==> src/rtl/par_pkg.sv <==
// Shared types and limits for the serial parity feeder and its downstream checker.
package par_pkg;

  typedef enum logic [1:0] {
    StIdle   = 2'd0,
    StShift  = 2'd1,
    StParity = 2'd2,
    StDone   = 2'd3
  } par_ser_state_t;

  localparam int unsigned PAR_WIDTH_MIN = 2;
  localparam int unsigned PAR_WIDTH_MAX = 32;

  // Bit counter width for a WIDTH-bit word; never narrower than one bit.
  function automatic int unsigned par_cnt_width(int unsigned width);
    return (width > 1) ? $clog2(width) : 1;
  endfunction

endpackage

==> src/rtl/par_parity_gen.sv <==
// Combinational even-parity generator: XOR reduction of a WIDTH-bit word.
module par_parity_gen #(
  parameter int unsigned WIDTH = 8
) (
  input  logic [WIDTH-1:0] word,
  output logic             parity
);

  assign parity = ^word;

endmodule

==> src/rtl/par_serializer.sv <==
// Parallel-to-serial feeder, LSB first, registered outputs.
// Define PAR_SERIALIZER_PARITY_BIT_EN to append an even-parity bit after each word.
module par_serializer
  import par_pkg::*;
#(
  parameter int unsigned WIDTH = 8
) (
  input  logic             clk,
  input  logic             rst,
  input  logic             load,
  input  logic [WIDTH-1:0] data,
  output logic             ready,
  output logic             out,
  output logic             busy,
  output logic             done
);

  localparam int unsigned    CntW    = par_cnt_width(WIDTH);
  localparam logic [CntW-1:0] CntLast = CntW'(WIDTH - 1);

  par_ser_state_t   state_q, state_d;
  logic [WIDTH-1:0] shreg_q, shreg_d;
  logic [CntW-1:0]  cnt_q, cnt_d;
  logic             out_q, out_d;
  logic             busy_q, busy_d;
  logic             done_q, done_d;
  logic             ready_q, ready_d;
  logic             frame_last;

  assign frame_last = (cnt_q == CntLast);

`ifdef PAR_SERIALIZER_PARITY_BIT_EN
  logic parity_q, parity_d;
  logic data_parity;

  par_parity_gen #(
    .WIDTH(WIDTH)
  ) u_parity_gen (
    .word  (data),
    .parity(data_parity)
  );

  always_ff @(posedge clk or negedge rst) begin
    if (!rst) begin
      parity_q <= 1'b0;
    end else begin
      parity_q <= parity_d;
    end
  end
`endif

  // State and datapath registers.
  always_ff @(posedge clk or negedge rst) begin
    if (!rst) begin
      state_q <= StIdle;
      shreg_q <= '0;
      cnt_q   <= '0;
      out_q   <= 1'b0;
      busy_q  <= 1'b0;
      done_q  <= 1'b0;
      ready_q <= 1'b1;
    end else begin
      state_q <= state_d;
      shreg_q <= shreg_d;
      cnt_q   <= cnt_d;
      out_q   <= out_d;
      busy_q  <= busy_d;
      done_q  <= done_d;
      ready_q <= ready_d;
    end
  end

  // Next-state and datapath update.
  always_comb begin
    state_d = state_q;
    shreg_d = shreg_q;
    cnt_d   = cnt_q;
`ifdef PAR_SERIALIZER_PARITY_BIT_EN
    parity_d = parity_q;
`endif
    unique case (state_q)
      StIdle: begin
        if (load) begin
          state_d = StShift;
          shreg_d = data;
          cnt_d   = '0;
`ifdef PAR_SERIALIZER_PARITY_BIT_EN
          parity_d = data_parity;
`endif
        end
      end
      StShift: begin
        shreg_d = shreg_q >> 1;
        if (frame_last) begin
`ifdef PAR_SERIALIZER_PARITY_BIT_EN
          state_d = StParity;
`else
          state_d = StDone;
`endif
        end else begin
          cnt_d = cnt_q + 1'b1;
        end
      end
      StParity: state_d = StDone;
      StDone:   state_d = StIdle;
      default:  state_d = StIdle;
    endcase
  end

  // Outputs are decoded from the next state so they land in the register
  // aligned with the state they describe.
  always_comb begin
    out_d   = 1'b0;
    busy_d  = 1'b0;
    done_d  = 1'b0;
    ready_d = 1'b0;
    unique case (state_d)
      StIdle: ready_d = 1'b1;
      StShift: begin
        out_d  = shreg_d[0];
        busy_d = 1'b1;
      end
      StParity: begin
`ifdef PAR_SERIALIZER_PARITY_BIT_EN
        out_d = parity_d;
`else
        out_d = 1'b0;
`endif
        busy_d = 1'b1;
      end
      StDone:  done_d = 1'b1;
      default: ready_d = 1'b0;
    endcase
  end

  assign out   = out_q;
  assign busy  = busy_q;
  assign done  = done_q;
  assign ready = ready_q;

endmodule

==> config.mk <==
export PLATFORM = ihp-sg13g2
export DESIGN_NAME = par_serializer
export DESIGN_NICKNAME = d
export VERILOG_FILES = /design/src/rtl/par_pkg.sv /design/src/rtl/par_parity_gen.sv /design/src/rtl/par_serializer.sv
export SDC_FILE = /design/constraint.sdc
export NUM_CORES = 1
export LEC_CHECK = 0
export ABC_AREA = 1
export BUFFER_PORTS_ARGS = -buffer_cell sg13g2_buf_2
export CORE_AREA = 24 24 87 90
export DETAILED_ROUTE_END_ITERATION = 10
export DIE_AREA = 0 0 111 114
export PLACE_DENSITY = 0.54
export SLEW_MARGIN = 5
export SYNTH_ARGS = -nofsm -noshare
export SYNTH_HDL_FRONTEND = slang
export SYNTH_SLANG_ARGS = --single-unit
==> constraint.sdc <==
create_clock -name clk -period 1 [get_ports clk]
set_input_delay 0.05 -clock clk [delete_from_list [all_inputs] [get_ports clk]]
set_output_delay 0.05 -clock clk [all_outputs]
set_load 0.01 [all_outputs]
* After elaboration in Yosys (flattened, before gate mapping)
Cells that the tools add are included.
** Storage, ports and cells
- Register bits :: 17
- Input port bits :: 11
- Output and inout port bits :: 4
- Word-level logic and storage cells :: 36
** Operators by class
- Add/subtract/negate cells :: 1
- Eq/ne operators :: 9
- Mux-type cells :: 12
- Reduce and logical (&&, ||, !) cells :: 6
** Operators by type and width (count)
- $pmux 8 s2 :: 1
- $eq 2x2->1 const B :: 4
- $mux 8 :: 1
- $pmux 2 s4 :: 1
- $mux 3 :: 2
- $pmux 3 s2 :: 1
- $eq 2x1->1 const B :: 2
- $logic_not 2->1 :: 2
- $mux 1 :: 4
- $mux 2 :: 2
- $ne 2x2->1 const B :: 2
- $add 3x1->3 const B :: 1
- $eq 3x3->1 const B :: 1
- $reduce_and 3->1 :: 1
- $reduce_and 2->1 :: 1
- $reduce_bool 2->1 :: 1
- $reduce_or 2->1 :: 1

* Longest topological paths before layout
Gate-level depths: netlist of the first run.
- Word-level depth :: 6
- Mapped depth :: 8

* Worst setup path after synthesis of the first run
Ideal clock, no wire load.
- Kind :: flip-flop to flip-flop
- From :: register done (netlist name)
- To :: register shreg_q[7]
- Arrival :: 0.637 ns
- Slack :: 0.236 ns
- Cell stages (with the launch flop) :: 8
- Buffers on the path :: 1
- Period minus slack after synthesis :: 0.764 ns
- Cells stage by stage :: dfrbpq_1 -> inv_4 -> nand2_2 -> inv_4 -> buf_8 -> nor2_2 -> nand2_1 -> o21ai_1
** RTL lines
- to (signal assigned) :: RTL line par_serializer.sv:64 : shreg_q <= shreg_d;
- to (decl) :: RTL line par_serializer.sv:22 : logic [WIDTH-1:0] shreg_q, shreg_d;

==> flow_summary.ini, run 1 <==
[timing]
timing.fmax_mhz = 1257
min_period_over_period_pct = 79.58
finalHoldViolCount = 0
clock_skew_ps = 3.008
timing.final.crit_period_ps = 795.8
rsz0062_at_grt = no
setup_viol = 0
tightest_slew_ps = 222.3
slew_violations = 0
setup_tns_ps = 0
fanout_violations = 0
worst_slack_ps = 204.2
relSlewSlack_pct = 91.14

[hold_path]
hold_path_class = primary input to async pin

[worst_setup_path]
startpoint_type = register
endpoint_kind = register
crit_arrival_ps = 860
crit_required_ps = 1060
path_class = register to register
cp_max_fo = 8

[final_layout]
num-nets-final = 113
diodes = 0
drive_gt1_share_pct = 27.00
layout_common_cells = 28 x nand2_1, 19 x buf_2, 16 x dfrbpq_1, 10 x nand3_1, 6 x inv_1
mostFrequentLayoutCell = nand2_1
fin_area_um2 = 1477
syn_to_final_growth_pct = 13.06

[yosys]
syn_area_um2 = 1306
synthesis.nets = 90
syn_area_per_cell_um2 = 16.54
ys_top_cells_by_area = dfrbpq_1 60%, nand2_1 16%, nand3_1 6.9%
synth-seq-cells = 16
synth_area_leader_cell = dfrbpq_1
ys_warn_count = 1
synth.distinct_cells = 13
synth_seq_area_share_pct = 60.00
netlist_instances = 79
synth_top_cell_area_share_pct = 60.00

[clock_tree]
cts-htree-levels = 2
numCtsBuffers = 5
clkTransAtPathRegs_ps = 50
cts_resized = 0
cts_sinks = 16
cts_setup_buffers = 0
cts_hold_buf = 0
insertion_delay_ps = 180
clockBufferDepth = 2
ctsRootBufferMaster = buf_2
cts_tree = done

[die]
die_w_um = 111
rows = 16
core-area_um2 = 3803
ios = 15
dieArea_um2 = 12650
start_util_pct = 34.35
well_tap_count = 0
die_h_um = 114

[place]
place.gp.congestion = 0.4869
portBuffers = 14
dp_slack_ps = 198.7
post-dp-hpwl_um = 1653
place_area_um2 = 1432

[global_routing]
grt_max_degree = 9
grt_overflow = 0
antenna_found_initial = 0
grt_pass1_vias = 572
grt_use_total_pct = 2.588
grt_first_pass_wirelength_um = 3362

[power_and_ir_drop]
power_density_nw_per_um2 = 1320
power_leakage_nw = 149.1
max-vdd-ir-drop_v = 0.007719

[drt]
wl_per_cell_um = 20.88
drcViolationCount = 0
drt_wl_total_um = 2088
drt_first_pass_iters = 4
antenna_left = 0
drt_iter0_drc = 25
vias_per_cell = 5.440
num_vias = 544

[outcome]
status = complete, no violations

[flow_run]
cap_viol_max_count = 0
## layer usage
| layer | share of wire [%] | routed length (um) | track usage, % | vias to the layer above |
|---|---|---|---|---|
| Metal5 | 0 | 0 | 0 | - |
| Metal4 | 0 | 0 | 0 | 0 |
| Metal3 | 43 | 896 | 4.035 | 0 |
| Metal2 | 57 | 1192 | 6.672 | 244 |
| Metal1 | - | - | - | 300 |
## Yosys cell counts (all sizes together)
| library cell | count |
|---|---|
| nand2 | 31 |
| dfrbpq | 16 |
| nand3 | 10 |
| inv | 9 |
| nor2 | 5 |
| o21ai | 3 |
| nor2b | 2 |
| a21oi | 1 |
| buf | 1 |
| nand2b | 1 |
## cell families (layout without fill, tap and decap cells)
family / count (synthesis) / in the layout / synth area share (%)
DFF: 16 / 16 / 60.00
and+or+nand+nor: 49 / 49 / 30.42
buffers and inverters: 10 / 31 / 6.806
AOI/OAI and AO/OA: 4 / 4 / 2.778
## state kept, by name, indices dropped and copies added, names as in the netlist
| signal | count |
|---|---|
| shreg_q | 8 |
| cnt_q | 3 |
| busy | 1 |
| done | 1 |
| out | 1 |
| ready | 1 |
| state_q | 1 |
## worst max-delay path, stage by stage (launching register included)
cell	delay (ps)
dfrbpq_1	220
inv_4	40
nand2_2	50
nor2_2	180
inv_4	70
nand2_2	40
nor2b_1	90
## per-stage QoR
step,util [%],power [mW],hold slack (ps),cells
2_1_floorplan,-,1.620,147.0,79
3_3_place_gp,37.64,1.741,223.1,95
3_5_place_dp,37.64,1.744,226.3,95
4_1_cts,38.84,1.971,36.33,100
5_1_grt,38.84,2.084,19.08,100
6_report,38.84,1.949,39.98,100
## power by group
part / internal (mW) / switching [mW]
Combinational: 0.188 / 0.275
Clock: 0.0985 / 0.126
Sequential: 1.18 / 0.0771
Total: 1.47 / 0.478
## area by class of cell
type / count / area [um2]
timing repair buffer: 17 / 148.8
fill: 260 / 2326
sequential: 16 / 783.8
inverter: 9 / 65.32
multi-input combinational: 53 / 433.6
clock buffer: 5 / 45.36
## final timing paths
check / from / end / slack, ps / cells past startpoint
setup / recovery: done / out / 200 / 6
max in group asynchronous: rst / shreg_q[0] / 670 / 2
min in group clk: data[7] / shreg_q[7] / 50 / 3
hold reg to reg: shreg_q[7] / shreg_q[7] / 300 / 2
setup reg to reg: done / out / 200 / 6
hold / removal: rst / out / 40 / 1
Note: power is estimated with default switching activity, not from simulation.
==> run 2, diff against run 1 <==
--- a/config.mk
+++ b/config.mk
@@ -5,12 +5,12 @@
 export SDC_FILE = /design/constraint.sdc
 export NUM_CORES = 1
 export LEC_CHECK = 0
-export ABC_AREA = 1
+export ABC_AREA = 0
 export BUFFER_PORTS_ARGS = -buffer_cell sg13g2_buf_2
 export CORE_AREA = 24 24 87 90
 export DETAILED_ROUTE_END_ITERATION = 10
 export DIE_AREA = 0 0 111 114
-export PLACE_DENSITY = 0.54
+export PLACE_DENSITY = 0.55
 export SLEW_MARGIN = 5
 export SYNTH_ARGS = -nofsm -noshare
 export SYNTH_HDL_FRONTEND = slang
==> constraint.sdc (replaced) <==
create_clock -name clk -period 0.8 [get_ports clk]
set_input_delay 0.04 -clock clk [delete_from_list [all_inputs] [get_ports clk]]
set_output_delay 0.04 -clock clk [all_outputs]
set_load 0.01 [all_outputs]
==> run 2 against run 1 <==
Synthesized area is 2.5% higher; non-clock buffer count is 5 higher; largest cell class unchanged; critical path type unchanged; critical path depth is 2 lower; via count is 9.6% higher.
==> flow_summary.ini, run 2 <==
[yosys]
ys_top_cells_by_count = 16 x dfrbpq_1, 13 x a22oi_1, 9 x o21ai_1, 5 x inv_1
muxShareOfSynthArea_pct = 0
yosysMostFrequentCell = dfrbpq_1
synth_top_cell_area_share_pct = 58.56
syn_area_per_cell_um2 = 18.60
ys_warn_count = 1
synthFlopType = dfrbpq_1
synth.distinct_cells = 18
syn_area_um2 = 1339
synth_comb_area_leader = compound AO/OA/AOI/OAI gates
ys_top_cells_by_area = dfrbpq_1 59%, a22oi_1 11%, o21ai_1 6.1%
synth_seq_area_share_pct = 58.56
synth-seq-cells = 16
synthSimpleGateAreaFrac_pct = 13.15
netlist_instances = 72
synth_area_leader_cell = dfrbpq_1
synth_compound_area_share_pct = 20.30
synthXorXnorAreaFrac_pct = 1.084
synthesis.nets = 83

[hold_path]
hold_path_class = primary input to async pin

[flow_run]
cap_viol_max_count = 0

[power_and_ir_drop]
p_int_mw = 2.007
power_density_nw_per_um2 = 1804
max-vdd-ir-drop_v = 0.008469
switching_share_pct = 26.30
power.total_mw = 2.723
p_sw_uw = 716.3
seqPwrFrac_pct = 63.2
clockPowerShare_pct = 10.5
power_leakage_nw = 149.7
combPwrFrac_pct = 26.3

[final_layout]
mostFrequentLayoutCell = buf_2
largest_reg_flops = 8
regMostFlops = shreg_q
reg.largest.list = shreg_q: 8 flops, cnt_q: 3 flops
drive_gt1_share_pct = 25.26
layout_common_cells = 21 x buf_2, 15 x dfrbpq_1, 13 x a22oi_1, 9 x o21ai_1, 6 x buf_1
num-nets-final = 108
fin_util_pct = 39.69
diodes = 0
syn_to_final_growth_pct = 12.74

[global_routing]
grt_first_pass_wirelength_um = 3708
grt_overflow = 0
grt_use_total_pct = 2.728
grt_pass1_vias = 620
antenna_found_initial = 0
grt_max_degree = 9

[timing]
min_period_over_period_pct = 90.62
slew_violations = 0
timing.fmax_mhz = 1379
relSlewSlack_pct = 91.00
fanout_violations = 0
rsz0062_at_grt = no
clock_skew_ps = 6.523
setup_tns_ps = 0
fin_hold_ws_ps = 34.90
timing.final.crit_period_ps = 725.0
setup_viol = 0
tightest_slew_ps = 225.8
worst_slack_ps = 75.02
finalHoldViolCount = 0

[die]
rows = 16
core-area_um2 = 3803
dieArea_um2 = 12650
die_h_um = 114
well_tap_count = 0
start_util_pct = 35.21
die_w_um = 111
ios = 15

[drt]
antenna_left = 0
num_vias = 596
metal4_wirelength_um = 19
drt_iter0_drc = 59
wl_per_cell_um = 24.56
drt_first_pass_iters = 4
vias_per_cell = 6.274
top_layer_used = Metal4
drt_wl_total_um = 2333
drt-metal2-wl_um = 1240
drcViolationCount = 0
wl_metal3_um = 1073

[worst_setup_path]
crit_family = flip-flops
critical_path_buf_inv_count = 1
endpoint_kind = register
path_class = register to register
worst-path-stages = 4
slowest_delay_ps = 220
cp_max_fo = 8
crit_required_ps = 840
rr_worst_depth = 4
startpoint_type = register
crit_chain = buf_1, nor2b_2, a22oi_1, o21ai_1
crit_arrival_ps = 770
crit_path_top_delay_cell = dfrbpq_2

[place]
place.gp.congestion = 0.4896
dp_slack_ps = 63.94
post-dp-hpwl_um = 1784
portBuffers = 14

[clock_tree]
clkTransAtPathRegs_ps = 50
cts-htree-levels = 2
ctsRootBufferMaster = buf_2
cts_tree = done
numCtsBuffers = 5
cts_sinks = 16
cts_hold_buf = 0
insertion_delay_ps = 170
clockBufferDepth = 2
cts_setup_buffers = 0
cts_resized = 0

[outcome]
status = complete, no violations
==> run 2: cell type report <==
| cell class | count | area (um2) |
|---|---|---|
| clock buffer | 5 | 45.36 |
| fill | 246 | 2293 |
| inverter | 5 | 27.22 |
| multi-input combinational | 47 | 462.7 |
| sequential | 16 | 785.6 |
| timing repair buffer | 22 | 188.7 |
==> run 2: layer usage <==
metal	global-route usage [%]	vias up
Metal4	0	0
Metal3	4.746	8
Metal5	0	-
Metal1	-	319
Metal2	6.363	269
==> run 2: final timing paths <==
path | from | to | slack, ps
worst min-delay path | rst | shreg_q[4] | 30
worst max-delay path | done | shreg_q[6] | 80
min in group clk | data[5] | shreg_q[5] | 70
worst max register to register | done | shreg_q[6] | 80
worst min register to register | shreg_q[7] | shreg_q[7] | 310
max in group asynchronous | rst | cnt_q[1] | 480
==> run 2: kinds of logic (layout without fill, tap and decap cells) <==
group	Yosys count	in the layout
compound gates	27	27
xor+xnor	1	1
buf+inv	9	32
flops	16	16
simple gates	19	19
==> run 2: power groups by stage <==
stage / Clock [mW] / Combinational [mW] / Sequential [mW]
after floorplan: 0 / 0.588 / 1.68
after global placement: 0 / 0.714 / 1.73
after detailed placement: 0 / 0.725 / 1.73
after CTS: 0.292 / 0.723 / 1.72
after global routing: 0.326 / 0.822 / 1.75
final: 0.285 / 0.717 / 1.72
==> run 2: per-stage QoR <==
stage	std cells	instance area (um2)
final	95	1510
after global routing	95	1510
after CTS	95	1508
after detailed placement	90	1462
after global placement	90	1462
after floorplan	72	1339
==> run 3, diff against run 2 <==
--- a/config.mk
+++ b/config.mk
@@ -7,9 +7,9 @@
 export LEC_CHECK = 0
 export ABC_AREA = 0
 export BUFFER_PORTS_ARGS = -buffer_cell sg13g2_buf_2
-export CORE_AREA = 24 24 87 90
+export CORE_AREA = 20 20 83 86
 export DETAILED_ROUTE_END_ITERATION = 10
-export DIE_AREA = 0 0 111 114
+export DIE_AREA = 0 0 103 106
 export PLACE_DENSITY = 0.55
 export SLEW_MARGIN = 5
 export SYNTH_ARGS = -nofsm -noshare
==> run 3 against run 2 <==
Largest cell class unchanged; clock skew down 1.6 ps; sequential cell count unchanged; cell area up 0.24%; sequential power about the same; total power about the same; critical endpoint is now shreg_q[2]; non-clock buffer count unchanged; final cell count unchanged; fmax down 0.61%.
==> flow_summary.ini, run 3 (synthesized netlist as in run 2, its figures left out) <==
[final_layout]
drive_gt1_share_pct = 27.37
diodes = 0
layout_common_cells = 23 x buf_2, 15 x dfrbpq_1, 13 x a22oi_1, 9 x o21ai_1, 5 x inv_1
instances_no_fill = 95
regMostFlops = shreg_q
mostFrequentLayoutCell = buf_2
fillers = 258
largest_reg_flops = 8
fin_util_pct = 40.10
reg.largest.list = shreg_q: 8 flops, cnt_q: 3 flops
syn_to_final_growth_pct = 13.01
num-nets-final = 108

[power_and_ir_drop]
power_leakage_nw = 143.5
switching_share_pct = 26.22
combPwrFrac_pct = 26.4
seqPwrFrac_pct = 63.1
max-vdd-ir-drop_v = 0.009778
power_density_nw_per_um2 = 1799
power.total_mw = 2.722
clockPowerShare_pct = 10.5
p_int_mw = 2.008
p_sw_uw = 713.6

[timing]
fanout_violations = 0
slew_violations = 0
setup_viol = 0
tightest_slew_ps = 149.8
relSlewSlack_pct = 94.03
rsz0062_at_grt = no
min_period_over_period_pct = 91.18
timing.final.crit_period_ps = 729.4
timing.fmax_mhz = 1371
fin_hold_ws_ps = 47.59
clock_skew_ps = 4.929
finalHoldViolCount = 0
setup_tns_ps = 0

[worst_setup_path]
crit_path_top_delay_cell = dfrbpq_1
slowest_delay_ps = 240
cp_max_fo = 6
path_class = register to register
endpoint_kind = register
crit_chain = buf_2, buf_1, o21ai_1
startpoint_type = register
rr_worst_depth = 3
crit_required_ps = 860
crit_arrival_ps = 790

[hold_path]
hold_path_class = primary input to async pin

[clock_tree]
insertion_delay_ps = 180
cts-htree-levels = 2
cts_hold_buf = 0
clkTransAtPathRegs_ps = 50
ctsRootBufferMaster = buf_2
clockBufferDepth = 2
cts_sinks = 16
cts_setup_buffers = 0
numCtsBuffers = 5
cts_resized = 0
cts_tree = done

[place]
dp_cells = 90
place.gp.congestion = 0.4899
post-dp-hpwl_um = 1721
portBuffers = 14

[drt]
wl_per_cell_um = 23.92
vias_per_cell = 6.179
drcViolationCount = 0
num_vias = 587
antenna_left = 0
drt_iter0_drc = 30
drt_wl_total_um = 2272
drt_first_pass_iters = 4

[die]
ios = 15
die_h_um = 106
core-area_um2 = 3774
dieArea_um2 = 10920
well_tap_count = 0
rows = 16
start_util_pct = 35.48
die_w_um = 103

[global_routing]
antenna_found_initial = 0
grt_pass1_vias = 614
grt_overflow = 0
grt_max_degree = 9
grt_use_total_pct = 3.217
grt_first_pass_wirelength_um = 3708

[outcome]
status = complete, no violations

[flow_run]
cap_viol_max_count = 0
run 3: changes by cell type in the layout (fill, tap and decap cells not counted):
| cell | delta |
|---|---|
| buf_2 | +2 |
| buf_1 | -2 |
run 3: final cells by class:
| cell class | instances | area (um2) | area share (%) |
|---|---|---|---|
| sequential | 16 | 785.6 | 51.92 |
| multi-input combinational | 47 | 462.7 | 30.58 |
| timing repair buffer | 22 | 192.3 | 12.71 |
| clock buffer | 5 | 45.36 | 2.998 |
| inverter | 5 | 27.22 | 1.799 |
run 3: path summary, 6_finish.rpt:
check | start | end | slack [ps]
min in group clk | data[4] | shreg_q[4] | 60
max | state_q[0] | shreg_q[2] | 70
max reg2reg | state_q[0] | shreg_q[2] | 70
min | rst | shreg_q[4] | 50
max in group asynchronous | rst | state_q[0] | 570
min reg2reg | shreg_q[7] | shreg_q[7] | 310
run 3: critical path, delay by kind of cell (launching register included):
| family | cells | cell delay, ps |
|---|---|---|
| AO/OA/AOI/OAI | 1 | 90 |
| buffers and inverters | 2 | 280 |
| flip-flops | 1 | 240 |
run 3: power by group through the flow:
stage	clock, mW	combinational [mW]	sequential (mW)
after floorplan	0	0.588	1.68
after global placement	0	0.714	1.73
after detailed placement	0	0.717	1.73
after CTS	0.296	0.721	1.72
after global routing	0.317	0.816	1.75
final	0.285	0.719	1.72
run 3: layer usage:
metal   vias up  GRT usage [%]  wire, um
Metal1      319              -         -
Metal2      262          7.770      1143
Metal3        6          5.431      1100
Metal4        0              0        28
Metal5        -              0         0
run 3: metrics by stage:
| stage | setup slack (ps) | cell area (um2) |
|---|---|---|
| after floorplan | 109.3 | 1339 |
| after global placement | 77.96 | 1466 |
| after detailed placement | 51.84 | 1466 |
| after CTS | 35.06 | 1511 |
| after global routing | 1.157 | 1513 |
| final | 70.58 | 1513 |
